**config.mk**
```make
export PLATFORM = ihp-sg13g2
export DESIGN_NAME = avg_chan_sched
export DESIGN_NICKNAME = d
export VERILOG_FILES = /design/src/rtl/avg_chan_sched.sv
export SDC_FILE = /design/constraint.sdc
export NUM_CORES = 1
export LEC_CHECK = 0
export BUFFER_PORTS_ARGS = -buffer_cell sg13g2_buf_2
export CORE_MARGIN = 20
export CORE_UTILIZATION = 35
export CTS_BUF_LIST = sg13g2_buf_2
export DETAILED_ROUTE_END_ITERATION = 16
export GPL_ROUTABILITY_DRIVEN = 0
export SLEW_MARGIN = 20
export SYNTH_ARGS = -nofsm -noshare
export SYNTH_HDL_FRONTEND = slang
export SYNTH_SLANG_ARGS = --single-unit
```
**constraint.sdc**
```tcl
create_clock -name clk -period 1.9 [get_ports clk]
set_input_delay 0.095 -clock clk [delete_from_list [all_inputs] [get_ports clk]]
set_output_delay 0.095 -clock clk [all_outputs]
set_load 0.01 [all_outputs]
```
**src/rtl/avg_chan_sched.sv**
```systemverilog
// Round-robin scheduler sharing one serial 8-tap moving-average adder among NCH channels.
// Each channel owns a DEPTH-entry window; a granted sample is shifted in, then summed one tap per cycle.
module avg_chan_sched #(
  parameter int NCH   = 4,
  parameter int CW    = 2,
  parameter int WIDTH = 8,
  parameter int DEPTH = 8,
  parameter int ACCW  = 11
) (
  input  logic                 clk,
  input  logic                 rs,
  input  logic [NCH-1:0]       in_valid,
  input  logic [NCH*WIDTH-1:0] in_data,
  output logic [NCH-1:0]       in_ready,
  output logic                 out_valid,
  output logic [CW-1:0]        out_chan,
  output logic [WIDTH-1:0]     out_avg,
  output logic                 busy
);

  localparam int IW = $clog2(DEPTH);

  localparam logic [1:0] IDLE = 2'd0;
  localparam logic [1:0] ACC  = 2'd1;
  localparam logic [1:0] DONE = 2'd2;

  logic [1:0]       state_reg;
  logic [CW-1:0]    rr_ptr_reg;
  logic [CW-1:0]    cur_reg;
  logic [IW-1:0]    idx_reg;
  logic [ACCW-1:0]  acc_reg;
  logic             out_valid_reg;
  logic [CW-1:0]    out_chan_reg;
  logic [WIDTH-1:0] out_avg_reg;

  logic [WIDTH-1:0] win_reg [NCH][DEPTH];
  logic [WIDTH-1:0] sample  [NCH];

  logic [CW-1:0]    grant;
  logic [CW-1:0]    cand;
  logic             found;
  logic             hs;
  logic [WIDTH-1:0] tap;

  genvar gi, gj;

  generate
    for (gi = 0; gi < NCH; gi++) begin : g_unpack
      assign sample[gi]   = in_data[gi*WIDTH +: WIDTH];
      assign in_ready[gi] = hs && (grant == CW'(gi));
    end
  endgenerate

  // Scan offsets from the far end so the channel nearest rr_ptr is the last writer and wins.
  always_comb begin
    grant = '0;
    cand  = '0;
    found = 1'b0;
    for (int i = NCH - 1; i >= 0; i--) begin
      cand = rr_ptr_reg + CW'(i);
      if (in_valid[cand]) begin
        grant = cand;
        found = 1'b1;
      end
    end
  end

  assign hs   = (state_reg == IDLE) && found;
  assign tap  = win_reg[cur_reg][idx_reg];
  assign busy = (state_reg != IDLE);

  // Newest sample lives at index DEPTH-1; the oldest falls off index 0.
  generate
    for (gi = 0; gi < NCH; gi++) begin : g_win
      for (gj = 0; gj < DEPTH; gj++) begin : g_tap
        always_ff @(posedge clk) begin
          if (!rs) begin
            win_reg[gi][gj] <= '0;
          end else if (hs && (grant == CW'(gi))) begin
            if (gj == DEPTH - 1) begin
              win_reg[gi][gj] <= sample[gi];
            end else begin
              win_reg[gi][gj] <= win_reg[gi][(gj + 1) % DEPTH];
            end
          end
        end
      end
    end
  endgenerate

  always_ff @(posedge clk) begin
    if (!rs) begin
      state_reg     <= IDLE;
      rr_ptr_reg    <= '0;
      cur_reg       <= '0;
      idx_reg       <= '0;
      acc_reg       <= '0;
      out_valid_reg <= 1'b0;
      out_chan_reg  <= '0;
      out_avg_reg   <= '0;
    end else begin
      out_valid_reg <= 1'b0;
      case (state_reg)
        IDLE: begin
          if (hs) begin
            acc_reg    <= '0;
            idx_reg    <= '0;
            cur_reg    <= grant;
            rr_ptr_reg <= grant + CW'(1);
            state_reg  <= ACC;
          end
        end
        ACC: begin
          acc_reg <= acc_reg + {{(ACCW-WIDTH){1'b0}}, tap};
          idx_reg <= idx_reg + IW'(1);
          if (idx_reg == IW'(DEPTH - 1)) begin
            state_reg <= DONE;
          end
        end
        DONE: begin
          out_avg_reg   <= acc_reg[IW +: WIDTH];
          out_chan_reg  <= cur_reg;
          out_valid_reg <= 1'b1;
          state_reg     <= IDLE;
        end
        default: begin
          state_reg <= IDLE;
        end
      endcase
    end
  end

  assign out_valid = out_valid_reg;
  assign out_chan  = out_chan_reg;
  assign out_avg   = out_avg_reg;

endmodule

```
==> run_results.csv, run 1 <==
group,metric,value,unit
pwr,p_clk_share,21.1,%
logic_synthesis,ys_seq_area_share,52.8,%
pwr,power_density,368,nW/µm²
critical_path,cp_cell_sequence,"buf_16 > buf_8 > mux4_1 > nand2_1 > and4_1 > a221oi_1 > a221oi_1 > buf_2 > or4_1 > nand4_1 > a21oi_2 > buf_2 > o21ai_1 > o21ai_1 > nor3_2 > mux2_1",
sta,hold_violations,0,
sta,drv_slew,0,
critical_path,cp_max_fo,4,
sta,fin_ws,-386,ps
finish,area_growth,25.9,%
status,status,"complete, but fails checks",
floorplanning,dieArea,100000,µm²
logic_synthesis,synth.largest_area_cell,"dfrbpq_1",
drt,first_pass_iters,5,
sta,finalSetupTns,-2450,ps
drt,ant_nets,0,
logic_synthesis,synthMuxAreaShare,10.6,%
critical_path,crit_buf_inv,4,
critical_path,crit_path_start_kind,"flip-flop",
pwr,power.total,12.4,mW
logic_synthesis,synth_compound_area_share,10.8,%
floorplanning,die_x,317,µm
logic_synthesis,synth_area,26800,µm²
logic_synthesis,syn_inst,1546,
status,violations,"max-fanout violations, negative setup slack",
global_routing,grt_usage,7.26,%
sta,setup_violations,9,
cts,cts_tree,"built",
critical_path,max_stage_delay,240,ps
logic_synthesis,synth.distinct_cells,38,
drt,drt_iter0_drc,698,
logic_synthesis,synth_area_leaders,"dfrbpq_1, nand2_1, a21oi_1",
global_routing,antenna_found_initial,1,
placed_design,hpwl,42700,µm
logic_synthesis,synth_xor_area_share,0.379,%
pwr,p_leak,2730,nW
sta,layout_min_cycle_time,2290,ps
cts,cts_buffers,87,
critical_path,cp_top_family,"simple AND/OR/NAND/NOR gates",
cts,htreeDepth,4,
cts,root_buffer,"buf_2",
logic_synthesis,synth_top_area_share,52.8,%
floorplanning,coreArea,75200,µm²
drt,via_count,12700,
drt,routed_wl,56400,µm
critical_path,end_kind,"flip-flop",
sta,rsz0062_at_grt,"true",
pwr,switching_share,18.9,%
sta,skew,35.8,ps
logic_synthesis,synth_comb_area_leader,"simple AND/OR/NAND/NOR gates",
cts,cts.clk_slew.worst_paths,60,ps
placed_design,portBuffers,53,
floorplanning,die_height,317,µm
sta,max_slew_margin,83.3,%
logic_synthesis,synth_ff_type,"dfrbpq_1",
logic_synthesis,synth-simple-area-share,20.4,%
logic_synthesis,yosysWarnings,1,
sta,period_share,120,%
hold_path,hold_class,"input port to flip-flop",
finish,antenna_cells,0,
drt,drc,0,
cts,numClockSinks,289,
logic_synthesis,ys_seq_elements,289,
floorplanning,fp-row-count,72,
drt,via_per_inst,5.51,
global_routing,grt_pass1_vias,13000,
pwr,sequentialPowerShare,66.9,%
critical_path,cp.arrival,2680,ps
critical_path,critPathRequiredTime,2290,ps
finish,layout-drive-gt1-share,12.4,%
floorplanning,start_util,35.7,%
logic_synthesis,avgSynthCellArea,17.4,µm²
sta,fmax,437,MHz
cts,clock_latency,530,ps
finish,nets,2308,
sta,worst-slew-pin-transition,418,ps
pwr,ir_drop,11300,µV
global_routing,grt_pass1_wl,88600,µm
cts,cts.path.max_buffers,3,
floorplanning,io_pins,54,
pwr,internal_power,10.1,mW
global_routing,gr-total-overflow,0,
sta,fanout_violations,1,
hold_path,min_from,"in_data[15]",
critical_path,critPathKind,"flip-flop to flip-flop",
floorplanning,n_tap_cell,0,
finish,largest_register_ffs,256,
pwr,p_comb_share,12.0,%
drt,wl_per_cell,24.5,µm
critical_path,critical_path.slowest_cell,"dfrbpq_2",
job,maxCapViolations,0,
global_routing,grt_max_degree,17,
pwr,power.switching,2.35,mW
power groups by stage:
stage	registers, mW	logic (mW)	clock network (mW)
2_1_floorplan	8.44	0.828	0
3_3_place_gp	8.46	1.23	0
3_5_place_dp	8.46	1.25	0
4_1_cts	8.33	1.37	2.63
5_1_grt	8.32	1.61	2.93
6_report	8.33	1.50	2.62
final cells by class:
cell class / instances / area, µm²
clock buffers: 97 / 880
clock inverters: 27 / 152
fillers: 4523 / 41500
inverters: 21 / 143
multi-input cells: 1106 / 11400
flip-flops and latches: 289 / 14200
tie cells: 289 / 2100
repair buffers: 476 / 4960
worst paths after layout:
kind	depth (start not counted)	slack, ps	to
worst min-delay path	4	120	win_reg[1][7]$_SDFFCE_PN0P_
worst min register to register	2	300	win_reg[2][18]$_SDFFCE_PN0P_
worst max-delay path	16	-390	acc_reg[10]$_SDFFE_PN0P_
worst max register to register	16	-390	acc_reg[10]$_SDFFE_PN0P_
cell usage in the layout, fill, tap and decap left out, types with 11 or more instances in the layout:
master,netlist,routed
a21oi_1,272,270
a22oi_1,12,12
buf_1,106,286
buf_16,3,11
buf_2,8,203
buf_8,8,33
dfrbpq_1,289,284
dlygate4sd3_1,0,36
inv_1,19,39
mux2_1,30,29
mux4_1,60,60
nand2_1,476,473
nand2b_1,81,81
nand3_1,24,24
nor2_1,55,51
o21ai_1,18,18
tiehi,1,289
logic make-up (layout without fill, tap and decap cells):
family                 after synthesis  count (layout)
AO/OA/AOI/OAI                      312             312
buffers and inverters              150             621
flip-flops                         289             289
multiplexers                        90              90
other                                1             289
AND/OR/NAND/NOR                    697             697
XOR/XNOR                             7               7
synthesized netlist by cell type, types with 5 or more instances:
cell / instances
mux2_1: 30
o21ai_1: 18
a221oi_1: 6
nor2_1: 55
buf_2: 8
buf_1: 106
and2_1: 10
nand3b_1: 5
nand2b_1: 81
nand4_1: 9
nor3_1: 7
mux4_1: 60
dfrbpq_1: 289
or2_1: 6
nand3_1: 24
a22oi_1: 12
buf_8: 8
nand2_1: 476
a21oi_1: 272
inv_1: 19
routing by layer:
metal / vias to the layer above / global-route usage, % / routed length [µm]
Metal1: 6700 / - / -
Metal3: 222 / 11.3 / 24000
Metal4: 2 / 0.0756 / 1390
Metal5: - / 0 / 23
Metal2: 5773 / 18.3 / 31000
tightest hold or removal path: stages:
cell and delay, ps:
dlygate4sd3_1 360, buf_2 80, nand2_1 30, a21oi_1 50
stage by stage:
stage	hold slack (ps)	std cells	instance area (µm²)	worst slack (ps)	utilization (%)
after floorplan	201	1834	29000	-115	-
after global placement	267	2087	31200	-304	41.4
after detailed placement	270	2087	31200	-377	41.4
after CTS	87.0	2278	33300	-295	44.2
after global routing	18.9	2305	33800	-516	44.9
final	117	2305	33800	-386	44.9
repair_timing:
item                                    in CTS  in global routing
gates resized for setup                     43                 43
pin swaps                                   20                 26
endpoints found under the hold margin       43                  0
hold buffers                                36                  0
setup buffers                               34                 32
endpoints found under the setup margin      12                 90
No activity file was read; power rests on OpenSTA's default activity.
==> run 2, diff against run 1 <==
--- a/config.mk
+++ b/config.mk
@@ -8,7 +8,7 @@
 export BUFFER_PORTS_ARGS = -buffer_cell sg13g2_buf_2
 export CORE_MARGIN = 20
 export CORE_UTILIZATION = 35
-export CTS_BUF_LIST = sg13g2_buf_2
+export CTS_BUF_LIST = sg13g2_buf_16
 export DETAILED_ROUTE_END_ITERATION = 16
 export GPL_ROUTABILITY_DRIVEN = 0
 export SLEW_MARGIN = 20
==> run 2 against run 1 <==
Cell area increased by 1.3%. Die area unchanged. Sequential share of layout area decreased by 0.56 points. Sequential power increased by 0.8%. Largest cell class unchanged. Clock skew decreased by 31 ps. Sequential cell count unchanged. Hold slack got worse by 85 ps. Maximum frequency increased by 1.8%. Non-clock buffer count decreased by 42. The flow finishes with violations (negative setup slack). Count of clock-buffer cells in the layout decreased by 47. Via count decreased by 3.9%.
==> run_results.csv, run 2 (synthesis results as in run 1) <==
group,metric,value,unit
hold_path,hold_depth,3,
critical_path,cp_max_fo,7,
critical_path,r2r_cells,16,
floorplanning,die_height,317,µm
sta,layout_min_cycle_time,2250,ps
critical_path,cp_top_family,"simple AND/OR/NAND/NOR gates",
global_routing,grt_usage,7.07,%
cts,cts_buffers,46,
finish,fill_cells,4406,
cts,cts.clk_slew.worst_paths,20,ps
pwr,p_leak,2750,nW
finish,antenna_cells,0,
critical_path,r2r-end,"acc_reg[10]$_SDFFE_PN0P_",
global_routing,grt_max_degree,9,
sta,rsz0062_at_grt,"true",
floorplanning,fp-row-count,72,
global_routing,antenna_found_initial,0,
finish,nets,2225,
drt,drc,0,
pwr,ir_drop,10600,µV
status,violations,"negative setup slack",
critical_path,crit_buf_inv,4,
floorplanning,io_pins,54,
status,status,"complete, but fails checks",
sta,fin_ws,-347,ps
cts,numClockSinks,289,
job,maxCapViolations,0,
drt,wl_per_cell,25.1,µm
critical_path,end_kind,"flip-flop",
drt,drt_iter0_drc,565,
finish,area_growth,27.6,%
sta,skew,4.79,ps
cts,clock_latency,260,ps
critical_path,critPathKind,"flip-flop to flip-flop",
pwr,power.total,15.5,mW
drt,routed_wl,55000,µm
placed_design,portBuffers,53,
hold_path,hold_class,"input port to flip-flop",
global_routing,grt_pass1_vias,12600,
pwr,sequentialPowerShare,54.3,%
cts,htreeDepth,3,
sta,worst-slew-pin-transition,422,ps
sta,drv_slew,0,
sta,period_share,118,%
critical_path,critPathRequiredTime,2040,ps
pwr,internal_power,12.8,mW
pwr,power_density,452,nW/µm²
floorplanning,coreArea,75200,µm²
drt,first_pass_iters,4,
sta,setup_violations,8,
finish,final_common_cell,"nand2_1",
sta,fanout_violations,0,
floorplanning,start_util,35.7,%
critical_path,cp_cell_sequence,"buf_8 > buf_16 > buf_8 > mux2_1 > or2_1 > nand4_1 > mux4_1 > nor2b_2 > or4_1 > nand4_1 > a21oi_2 > buf_2 > o21ai_1 > o21ai_1 > nor3_2 > mux2_1",
pwr,p_clk_share,37.0,%
drt,via_count,12200,
finish,layout-drive-gt1-share,9.82,%
placed_design,hpwl,42700,µm
critical_path,r2r_slack,-350,ps
hold_path,hold_end,"win_reg[1][1]$_SDFFCE_PN0P_",
cts,cts.path.max_buffers,3,
pwr,switching_share,17.0,%
finish,final_cell_mix,"nand2_1, tiehi, dfrbpq_1",
critical_path,cp.arrival,2390,ps
hold_path,min_from,"in_data[9]",
global_routing,grt_pass1_wl,86600,µm
drt,via_per_inst,5.57,
floorplanning,die_x,317,µm
drt,ant_nets,0,
finish,largest_register_ffs,256,
sta,fmax,445,MHz
pwr,power.switching,2.63,mW
sta,max_slew_margin,83.2,%
floorplanning,n_tap_cell,0,
critical_path,crit_path_start_kind,"flip-flop",
critical_path,critical_path.slowest_cell,"mux4_1",
cts,root_buffer,"buf_16",
pwr,p_comb_share,8.7,%
sta,finalSetupTns,-2220,ps
floorplanning,dieArea,100000,µm²
global_routing,gr-total-overflow,0,
cts,cts_tree,"built",
sta,hold_violations,0,
critical_path,max_stage_delay,260,ps
[run 2: cell types whose count changed in the layout (fill, tap and decap cells not counted), moves of 3 or more]
cell,previous run,this run
buf_2,203,97
buf_16,11,54
inv_1,39,18
dlygate4sd3_1,36,23
buf_1,286,275
buf_8,33,28
buf_4,4,7
[run 2: power groups by stage]
stage                     clock network (mW)  logic (mW)  registers, mW
after detailed placement                   0        1.25           8.46
after global placement                     0        1.23           8.46
after CTS                               5.77        1.30           8.40
after global routing                    5.99        1.46           8.40
final                                   5.73        1.35           8.40
after floorplan                            0       0.828           8.44
[run 2: worst max-delay path by stage]
stage                     startpoint                  endpoint  slack (ps)  cells after the start
after global routing       flip-flop  acc_reg[10]$_SDFFE_PN0P_        -490                     15
after detailed placement   flip-flop  acc_reg[10]$_SDFFE_PN0P_        -380                     13
final                      flip-flop  acc_reg[10]$_SDFFE_PN0P_        -350                     16
after global placement     flip-flop  acc_reg[10]$_SDFFE_PN0P_        -300                     13
after floorplan            flip-flop  acc_reg[10]$_SDFFE_PN0P_        -120                     14
after CTS                  flip-flop   acc_reg[6]$_SDFFE_PN0P_        -270                     14
[run 2: timing repair]
item / in CTS / in global routing
pin swaps: 15 / 25
endpoints found under the setup margin: 9 / 32
hold endpoints to repair: 23 / 0
resized for setup: 16 / 24
hold buffers: 23 / 0
setup buffers: 20 / 12
[run 2: final cells by class]
cell class	instances	area, µm²	area share, %
Sequential cell	289	14200	41.4
Multi-Input combinational cell	1106	11400	33.3
Timing Repair Buffer	434	4190	12.3
Clock buffer	50	2270	6.62
Tie cell	289	2100	6.13
Inverter	21	122	0.355
Clock inverter	1	5.44	0.0159
[run 2: worst reg2reg max path, delay by kind of cell, from the launching register on]
| kind | cells | stage delay, ps |
|---|---|---|
| flip-flops | 1 | 200 |
| multiplexers | 3 | 570 |
| buffers and inverters | 4 | 340 |
| AND/OR/NAND/NOR | 6 | 720 |
| AO/OA/AOI/OAI | 3 | 300 |
[run 2: metrics by stage]
stage          setup slack, ps  utilization, %  std cells  area, µm²  hold WS, ps
6_report                  -347            45.5       2190      34200         32.3
2_1_floorplan             -115               -       1834      29000          201
3_3_place_gp              -304            41.4       2087      31200          267
4_1_cts                   -266            45.2       2180      34000         2.82
3_5_place_dp              -377            41.4       2087      31200          270
5_1_grt                   -495            45.5       2190      34200         18.4
[run 2: layer usage]
metal / share of wire [%] / track usage, % / wire, µm
Metal2: 55 / 17.9 / 30500
Metal4: 1.8 / 0.0462 / 1000
Metal5: 0 / 0 / 0
Metal3: 43 / 11.0 / 23500
==> run 3, diff against run 2 <==
--- a/config.mk
+++ b/config.mk
@@ -11,6 +11,7 @@
 export CTS_BUF_LIST = sg13g2_buf_16
 export DETAILED_ROUTE_END_ITERATION = 16
 export GPL_ROUTABILITY_DRIVEN = 0
+export RECOVER_POWER = 25
 export SLEW_MARGIN = 20
 export SYNTH_ARGS = -nofsm -noshare
 export SYNTH_HDL_FRONTEND = slang
==> run 3 against run 2 <==
The flow still finishes with violations (negative setup slack). Hold slack is essentially flat. Die area is the same. Sequential power is essentially flat. Register-to-register slack is essentially flat. Cell area shrank 0.23%. Clock skew is essentially flat. Via count is essentially flat. Count of clock-buffer cells in the layout is the same. Largest cell class unchanged. Highest routed layer unchanged.
==> run_results.csv, run 3 (synthesis results as in run 1) <==
group,metric,value,unit
critical_path,max_stage_delay,260,ps
cts,numClockSinks,289,
sta,fanout_violations,0,
cts,cts_tree,"built",
floorplanning,die_x,317,µm
pwr,p_comb_share,8.6,%
global_routing,grt_pass1_vias,12600,
hold_path,hold_class,"input port to flip-flop",
sta,period_share,119,%
finish,largest_register_ffs,256,
critical_path,cp_top_family,"simple AND/OR/NAND/NOR gates",
global_routing,grt_max_degree,9,
finish,final_util,45.4,%
pwr,power_density,452,nW/µm²
sta,worst-slew-pin-transition,421,ps
floorplanning,coreArea,75200,µm²
finish,antenna_cells,0,
drt,drc,0,
global_routing,antenna_found_initial,0,
drt,wl_metal3,23500,µm
floorplanning,dieArea,100000,µm²
finish,final_area,34200,µm²
drt,drt_iter0_drc,598,
cts,htreeDepth,3,
drt,first_pass_iters,4,
sta,fin_ws,-357,ps
drt,wl_metal2,30500,µm
sta,layout_min_cycle_time,2260,ps
global_routing,gr-total-overflow,0,
critical_path,crit_path_start_kind,"flip-flop",
drt,routed_wl,54900,µm
cts,clock_latency,260,ps
critical_path,critical_path.slowest_cell,"mux4_1",
sta,setup_violations,10,
placed_design,placed_area,31200,µm²
sta,hold_violations,0,
job,maxCapViolations,0,
sta,drv_slew,0,
cts,cts.path.max_buffers,3,
pwr,ir_drop,10600,µV
sta,max_slew_margin,83.2,%
drt,metal4_length,942,µm
placed_design,hpwl,42700,µm
pwr,switching_share,17.0,%
cts,root_buffer,"buf_16",
drt,routed.top_layer,"Metal4",
finish,final_common_cell,"nand2_1",
placed_design,portBuffers,53,
floorplanning,start_util,35.7,%
pwr,p_clk_share,37.0,%
pwr,p_leak,2750,nW
critical_path,cp.arrival,2400,ps
status,violations,"negative setup slack",
sta,fmax,443,MHz
critical_path,crit_buf_inv,4,
critical_path,critPathRequiredTime,2040,ps
global_routing,grt_pass1_wl,86600,µm
status,status,"complete, but fails checks",
drt,via_per_inst,5.57,
sta,rsz0062_at_grt,"true",
drt,via_count,12200,
critical_path,cp_cell_sequence,"buf_8 > buf_16 > buf_8 > mux2_1 > or2_1 > nand4_1 > mux4_1 > nor2b_2 > or4_1 > nand4_1 > a21oi_2 > buf_2 > o21ai_1 > o21ai_1 > nor3_2 > mux2_1",
floorplanning,die_height,317,µm
critical_path,critPathKind,"flip-flop to flip-flop",
finish,final_cell_mix,"nand2_1, buf_1, tiehi",
cts,cts_buffers,46,
drt,ant_nets,0,
floorplanning,n_tap_cell,0,
critical_path,cp_max_fo,7,
global_routing,grt_usage,7.07,%
pwr,power.switching,2.63,mW
floorplanning,io_pins,54,
finish,nets,2225,
floorplanning,fp-row-count,72,
pwr,sequentialPowerShare,54.3,%
drt,wl_per_cell,25.1,µm
critical_path,end_kind,"flip-flop",
finish,layout-drive-gt1-share,8.77,%
sta,skew,4.96,ps
finish,area_growth,27.3,%
placed_design,place_ws,-377,ps
cts,cts.clk_slew.worst_paths,20,ps
pwr,internal_power,12.8,mW
[run 3: cell count changes in the layout (fill, tap and decap cells not counted), moves of 2 or more]
cell | previous run | this run
buf_2 | 97 | 81
buf_1 | 275 | 293
buf_8 | 28 | 26
inv_2 | 4 | 2
inv_1 | 18 | 20
[run 3: what timing repair did]
action,CTS,global route
setup endpoints to repair,9,32
endpoints found under the hold margin,23,0
gates resized for setup,16,24
hold buffers,23,0
setup buffers,20,12
pin swaps,15,25
cloned,0,0
[run 3: final cells by class]
class | instances | area, µm²
flip-flops and latches | 289 | 14200
clock buffers | 50 | 2270
tie cells | 289 | 2100
inverters | 21 | 118
multi-input cells | 1106 | 11400
fillers | 4426 | 41100
repair buffers | 434 | 4130
clock inverters | 1 | 5.44
[run 3: per-stage QoR]
step	std cells	hold WS, ps	setup TNS, ps	total power, mW
6_report	2190	31.9	-2470	15.5
5_1_grt	2190	18.4	-9150	15.8
4_1_cts	2180	2.82	-1810	15.5
3_5_place_dp	2087	270	-2090	9.71
3_3_place_gp	2087	267	-1660	9.69
2_1_floorplan	1834	201	-469	9.27
[run 3: routing by layer]
| metal | vias up | GRT usage [%] |
|---|---|---|
| Metal4 | 0 | 0.0462 |
| Metal1 | 6536 | - |
| Metal2 | 5486 | 17.9 |
| Metal3 | 167 | 11.0 |
| Metal5 | - | 0 |
[run 3: worst reg2reg max path, delay by kind of cell, from the launching register on]
| family | cells | stage delay (ps) |
|---|---|---|
| buffers and inverters | 4 | 340 |
| AOI/OAI and AO/OA | 3 | 300 |
| muxes | 3 | 570 |
| and+or+nand+nor | 6 | 730 |
| DFF | 1 | 190 |
[run 3: power groups by stage]
stage                     combinational, mW  sequential (mW)  clock (mW)
after floorplan                       0.828             8.44           0
after global placement                 1.23             8.46           0
after detailed placement               1.25             8.46           0
after CTS                              1.30             8.40        5.77
after global routing                   1.45             8.40        5.99
final                                  1.34             8.40        5.72
[run 3: path summary, 6_finish.rpt]
kind	startpoint	endpoint	slack, ps	cells past startpoint
max reg2reg	flip-flop	acc_reg[10]$_SDFFE_PN0P_	-360	16
min reg2reg	out_avg[6]$_SDFFE_PN0P_	out_avg[6]$_SDFFE_PN0P_	300	2
max	flip-flop	acc_reg[10]$_SDFFE_PN0P_	-360	16
min	in_data[9]	win_reg[1][1]$_SDFFCE_PN0P_	30	3
